**config.mk**
```make
export PLATFORM = ihp-sg13g2
export DESIGN_NAME = load_store_unit
export DESIGN_NICKNAME = d
export VERILOG_FILES = /design/src/rtl/load_store_unit.sv
export SDC_FILE = /design/constraint.sdc
export NUM_CORES = 1
export LEC_CHECK = 0
export ABC_AREA = 1
export BUFFER_PORTS_ARGS = -buffer_cell sg13g2_buf_4
export CORE_MARGIN = 18
export CORE_UTILIZATION = 52
export DETAILED_ROUTE_END_ITERATION = 8
export PLACE_DENSITY = 0.89
export SETUP_SLACK_MARGIN = 0.4
export SLEW_MARGIN = 40
export SYNTH_ARGS = -nofsm -noshare
export SYNTH_HDL_FRONTEND = slang
export SYNTH_SLANG_ARGS = --single-unit
```
**constraint.sdc**
```tcl
create_clock -name clk -period 3.34 [get_ports clk]
set_input_delay 0.668 -clock clk [delete_from_list [all_inputs] [get_ports clk]]
set_output_delay 0.668 -clock clk [all_outputs]
set_load 0.01 [all_outputs]
```
**src/rtl/load_store_unit.sv**
```systemverilog
// rtl/load_store_unit.sv - RV32I load/store unit with req/ack data-memory bus
//
// Purpose: takes the ALU result as the effective address for loads and stores.
// Drives a word-wide data-memory bus with byte enables and lane-replicated
// store data, and returns sign- or zero-extended load data. Misaligned
// accesses, illegal funct3 values and bus timeouts are returned as faults.
//
// Ports:
//   clk, reset              clock; asynchronous active-high reset
//   mem_en, mem_we, funct3  request from the execute stage, sampled in IDLE
//   addr, wdata             effective address and store data (rs2)
//   stall                   holds the pipeline while a request is pending
//   rdata, resp_valid,      one-cycle response; fault qualifies resp_valid
//   fault
//   dmem_req, dmem_we,      data-memory bus request side
//   dmem_addr, dmem_be,
//   dmem_wdata
//   dmem_ack, dmem_rdata    data-memory bus completion side

module load_store_unit #(
  parameter int unsigned TIMEOUT = 255,
  parameter int unsigned CNT_W   = 8
) (
  input  logic        clk,
  input  logic        reset,
  input  logic        mem_en,
  input  logic        mem_we,
  input  logic [2:0]  funct3,
  input  logic [31:0] addr,
  input  logic [31:0] wdata,
  output logic        stall,
  output logic [31:0] rdata,
  output logic        resp_valid,
  output logic        fault,
  output logic        dmem_req,
  output logic        dmem_we,
  output logic [31:0] dmem_addr,
  output logic [3:0]  dmem_be,
  output logic [31:0] dmem_wdata,
  input  logic        dmem_ack,
  input  logic [31:0] dmem_rdata
);

  typedef enum logic [1:0] {
    IDLE   = 2'd0,
    ACCESS = 2'd1,
    RESP   = 2'd2
  } state_e;

  state_e             state_q, state_d;
  logic [31:0]        addr_q, addr_d;
  logic [31:0]        wdata_q, wdata_d;
  logic [3:0]         be_q, be_d;
  logic [2:0]         funct3_q, funct3_d;
  logic               we_q, we_d;
  logic               req_q, req_d;
  logic               fault_q, fault_d;
  logic [31:0]        rdata_q, rdata_d;
  logic [CNT_W-1:0]   cnt_q, cnt_d;

  logic               legal_c;
  logic               aligned_c;
  logic [3:0]         be_c;
  logic [31:0]        wdata_c;
  logic [31:0]        lane_c;
  logic [15:0]        half_c;
  logic [31:0]        load_c;

  // Request decode works on the live inputs: it only matters in IDLE.
  always_comb begin
    legal_c   = 1'b0;
    aligned_c = 1'b1;
    be_c      = 4'b1111;
    wdata_c   = 32'h0;
    if (mem_we) begin
      legal_c = (funct3 == 3'b000) || (funct3 == 3'b001) || (funct3 == 3'b010);
    end else begin
      legal_c = (funct3 == 3'b000) || (funct3 == 3'b001) || (funct3 == 3'b010) ||
                (funct3 == 3'b100) || (funct3 == 3'b101);
    end
    // funct3[1:0] encodes access width for both loads and stores.
    if (funct3[1:0] == 2'b01) begin
      aligned_c = (addr[0] == 1'b0);
    end else if (funct3[1:0] == 2'b10) begin
      aligned_c = (addr[1:0] == 2'b00);
    end
    if (mem_we) begin
      case (funct3[1:0])
        2'b00: begin
          be_c    = 4'b0001 << addr[1:0];
          wdata_c = {4{wdata[7:0]}};
        end
        2'b01: begin
          be_c    = addr[1] ? 4'b1100 : 4'b0011;
          wdata_c = {2{wdata[15:0]}};
        end
        default: begin
          be_c    = 4'b1111;
          wdata_c = wdata;
        end
      endcase
    end
  end

  // Load extraction uses the latched address and funct3.
  always_comb begin
    lane_c = dmem_rdata >> {addr_q[1:0], 3'b000};
    half_c = addr_q[1] ? dmem_rdata[31:16] : dmem_rdata[15:0];
    case (funct3_q)
      3'b000:  load_c = {{24{lane_c[7]}}, lane_c[7:0]};
      3'b100:  load_c = {24'h0, lane_c[7:0]};
      3'b001:  load_c = {{16{half_c[15]}}, half_c};
      3'b101:  load_c = {16'h0, half_c};
      default: load_c = dmem_rdata;
    endcase
  end

  always_comb begin
    state_d  = state_q;
    addr_d   = addr_q;
    wdata_d  = wdata_q;
    be_d     = be_q;
    funct3_d = funct3_q;
    we_d     = we_q;
    req_d    = req_q;
    fault_d  = fault_q;
    rdata_d  = rdata_q;
    cnt_d    = cnt_q;
    stall    = 1'b0;

    case (state_q)
      IDLE: begin
        stall = mem_en;
        if (mem_en) begin
          addr_d   = addr;
          wdata_d  = wdata_c;
          be_d     = be_c;
          funct3_d = funct3;
          we_d     = mem_we;
          rdata_d  = 32'h0;
          cnt_d    = '0;
          if (legal_c && aligned_c) begin
            state_d = ACCESS;
            req_d   = 1'b1;
            fault_d = 1'b0;
          end else begin
            // Bad requests skip the bus entirely.
            state_d = RESP;
            req_d   = 1'b0;
            fault_d = 1'b1;
          end
        end
      end
      ACCESS: begin
        stall = 1'b1;
        if (dmem_ack) begin
          state_d = RESP;
          req_d   = 1'b0;
          fault_d = 1'b0;
          rdata_d = we_q ? 32'h0 : load_c;
        end else if (cnt_q == CNT_W'(TIMEOUT - 1)) begin
          // This is the TIMEOUT-th cycle spent waiting.
          state_d = RESP;
          req_d   = 1'b0;
          fault_d = 1'b1;
          rdata_d = 32'h0;
        end else begin
          cnt_d = cnt_q + 1'b1;
        end
      end
      RESP: begin
        state_d = IDLE;
      end
      default: begin
        state_d = IDLE;
        req_d   = 1'b0;
      end
    endcase
  end

  always_ff @(posedge clk or posedge reset) begin
    if (reset) begin
      state_q  <= IDLE;
      addr_q   <= 32'h0;
      wdata_q  <= 32'h0;
      be_q     <= 4'h0;
      funct3_q <= 3'h0;
      we_q     <= 1'b0;
      req_q    <= 1'b0;
      fault_q  <= 1'b0;
      rdata_q  <= 32'h0;
      cnt_q    <= '0;
    end else begin
      state_q  <= state_d;
      addr_q   <= addr_d;
      wdata_q  <= wdata_d;
      be_q     <= be_d;
      funct3_q <= funct3_d;
      we_q     <= we_d;
      req_q    <= req_d;
      fault_q  <= fault_d;
      rdata_q  <= rdata_d;
      cnt_q    <= cnt_d;
    end
  end

  assign dmem_req   = req_q;
  assign dmem_we    = we_q & req_q;
  assign dmem_addr  = {addr_q[31:2], 2'b00};
  assign dmem_be    = be_q;
  assign dmem_wdata = wdata_q;
  assign resp_valid = (state_q == RESP);
  assign fault      = resp_valid & fault_q;
  assign rdata      = rdata_q;

endmodule

```
==> metrics <==
outcome=complete, but fails checks; failing checks=fanout limit; first-pass GRT wire length=39500 um; gr ovfl total=0; CTS sink count=116; max incr delay on CP=0.13 ns; worst setup path category=input pin to output pin; clock power share=34.4%; combinational power share=22.1%; Nets=1038; Required @ worst endpoint=2.67 ns; post-cts resize count=0; gpl congestion=0.593; leakage=496 nW; Switch Pwr=1.34 mW; crit path cell chain=buf_4, inv_1, a21oi_1, buf_4; total number of vias=5271; Clock Skews=0.00858 ns; worst slew pin tran=0.339 ns; DR iter-0 viols=410; ANT cells=0; Starting Density=52.6%; max-fanout violation count=1; Critical Path AT=1.02 ns; hpwl dp=20100 um; Filler cells=869; Cell variety after synth=26; CTS tree=built; FP Rows=38; CP max-delay cell=buf_4; switching share of power=23.1%; Pre-antenna DRT Iters=4; most frequent CP cell=buf_4; Post-DRT Antenna Nets=0; H-tree Lvls=5; share of layout cells above drive strength 1=33.4%; via-per-instance ratio=5.58; CTS buffer count=49; cells after synthesis=677; Worst Setup End Kind=output pin; Yosys warnings=1; Layout area overhead=40.0%; Hold WC Path Type=flip-flop to flip-flop; RSZ-0062 raised after global routing=no; worst skew pair latency=0.36 ns; Max-slew headroom=86.5%; Die X=181 um; pwr/cell area=379 mW/mm2; post-route setup TNS=0 ns; register bit total from synthesis=116; routed wire length=25600 um; # IOs=209; Root Buffer=buf_8; Port-buffer cells=206; Internal Power=4.46 mW; largest net degree at the start of global routing=17; Slew Viols, Final=0; Final Hold Vio Count=0; Worst setup SP type=input pin; CTS Hold Bufs=0; Clk pin slew, worst setup/hold paths=0.02 ns; initial antenna violation count=0; num tapcells=0; endpoints failing setup=0; CTS max path bufs=3; WHS=0.291 ns; largest fanout on the critical path=3; Post-Syn Area per Cell=16.1 um2; vias in the first global route=5454; per-cell routed wire length=27.1 um; max-cap violations=0; final period utilization=50.4%; minimum clock period=1.68 ns; # DRC=0; worst vdd ir=0.00596 V; post-synthesis cell area=0.0109 mm2; fmax=593 MHz; Reg power frac=43.5%; total track usage=10.5%; sequential fraction of the synthesis area=52.1%; Core ar.=0.0208 mm2; Die ar.=0.0327 mm2; Die Y-Extent=181 um; Post-CTS Setup Repair Bufs=0
-- critical path: cells and delay by family --
kind,cells,cell delay (ns)
buffers and inverters,3,0.24
AO/OA/AOI/OAI,1,0.11
-- through the flow --
step	setup WS, ns	total power, mW	std cells	util [%]	cell area, um2
after floorplan	0.475	3.24	678	-	10900
after global placement	1.41	3.77	883	66.1	13700
final	1.66	5.80	944	73.6	15300
after global routing	1.58	6.03	944	73.6	15300
after CTS	1.66	5.82	944	73.6	15300
after detailed placement	1.38	3.81	883	66.1	13700
-- worst paths after layout --
| check | startpoint | endpoint | slack (ns) | cells after the start |
|---|---|---|---|---|
| max | mem_en | stall | 1.66 | 4 |
| min | dmem_wdata[27] | dmem_wdata[27] | 0.29 | 2 |
| max reg2reg | state_q[0] | rdata[3] | 1.69 | 9 |
| min reg2reg | dmem_wdata[27] | dmem_wdata[27] | 0.29 | 2 |
| max in group asynchronous | reset | dmem_wdata[29] | 1.97 | 5 |
| min in group asynchronous | reset | addr_q[23] | 0.65 | 2 |
-- power groups by stage --
| stage | Clock [mW] | Combinational (mW) | Sequential (mW) |
|---|---|---|---|
| finish | 1.99 | 1.28 | 2.52 |
| global route | 2.08 | 1.39 | 2.55 |
| CTS | 2.00 | 1.29 | 2.52 |
| detailed placement | 0 | 1.28 | 2.53 |
| global placement | 0 | 1.25 | 2.52 |
| floorplan | 0 | 0.721 | 2.52 |
-- cells by family (layout without fill, tap and decap cells) --
family,count (synthesis),after routing,synth area share (%)
flip-flops,116,116,52.1
AND/OR/NAND/NOR,313,313,23.8
multiplexers,44,44,7.31
buffers and inverters,109,375,8.59
other,1,2,0.0665
AO/OA/AOI/OAI,94,94,8.18
-- cell type report --
cell class / instances / area, um2 / share of cell area (%)
multi-input cells: 451 / 4290 / 28.1
clock inverters: 12 / 65.3 / 0.428
flip-flops and latches: 116 / 5680 / 37.2
inverters: 45 / 278 / 1.82
clock buffers: 49 / 1500 / 9.84
tie cells: 2 / 14.5 / 0.0950
repair buffers: 269 / 3450 / 22.6
-- placed cells by master (no fill, tap or decap), types with 3 or more instances in the layout --
master    instances
buf_16           16
nand2_2          45
dfrbpq_1        116
nand3b_1          3
inv_4             5
mux2_1           44
inv_2             3
nor2_2            5
nor2b_1           3
nor2_1           12
nand2b_1         11
a21oi_1          28
nand2_1         186
buf_8            33
inv_1            49
o21ai_1          56
nand3_1          40
buf_1            63
a21o_1            8
nor3_1            4
buf_4           206
-- metal layers --
metal   vias to the layer above  wire length, um  track usage, %
Metal1                     2772                -               -
Metal2                     2350            13300            26.7
Metal3                      149            11500            16.5
Metal4                        0              780           0.150
Metal5                        -                0               0
-- registers in the layout, indices dropped and copies added (netlist names) --
signal / flops
fault_q: 1
cnt_q: 8
rdata: 32
state_q: 2
funct3_q: 3
addr_q: 32
we_q: 1
dmem_req: 1
dmem_wdata: 32
dmem_be: 4
-- synthesized netlist by cell type, drive strengths merged --
master,number,share of area (%)
nor2,17,1.3
nand4,2,0.20
a21oi,28,2.3
nand2,231,17
inv,45,2.5
nand3,40,3.3
a221oi,2,0.27
mux2,44,7.3
o21ai,56,4.7
nor3,5,0.48
nand3b,3,0.35
dfrbpq,116,52
nand2b,11,0.91
buf,64,6.1
tielo,1,0.066
nor2b,4,0.37
a21o,8,0.93
No activity file was read; power rests on OpenSTA's default activity.
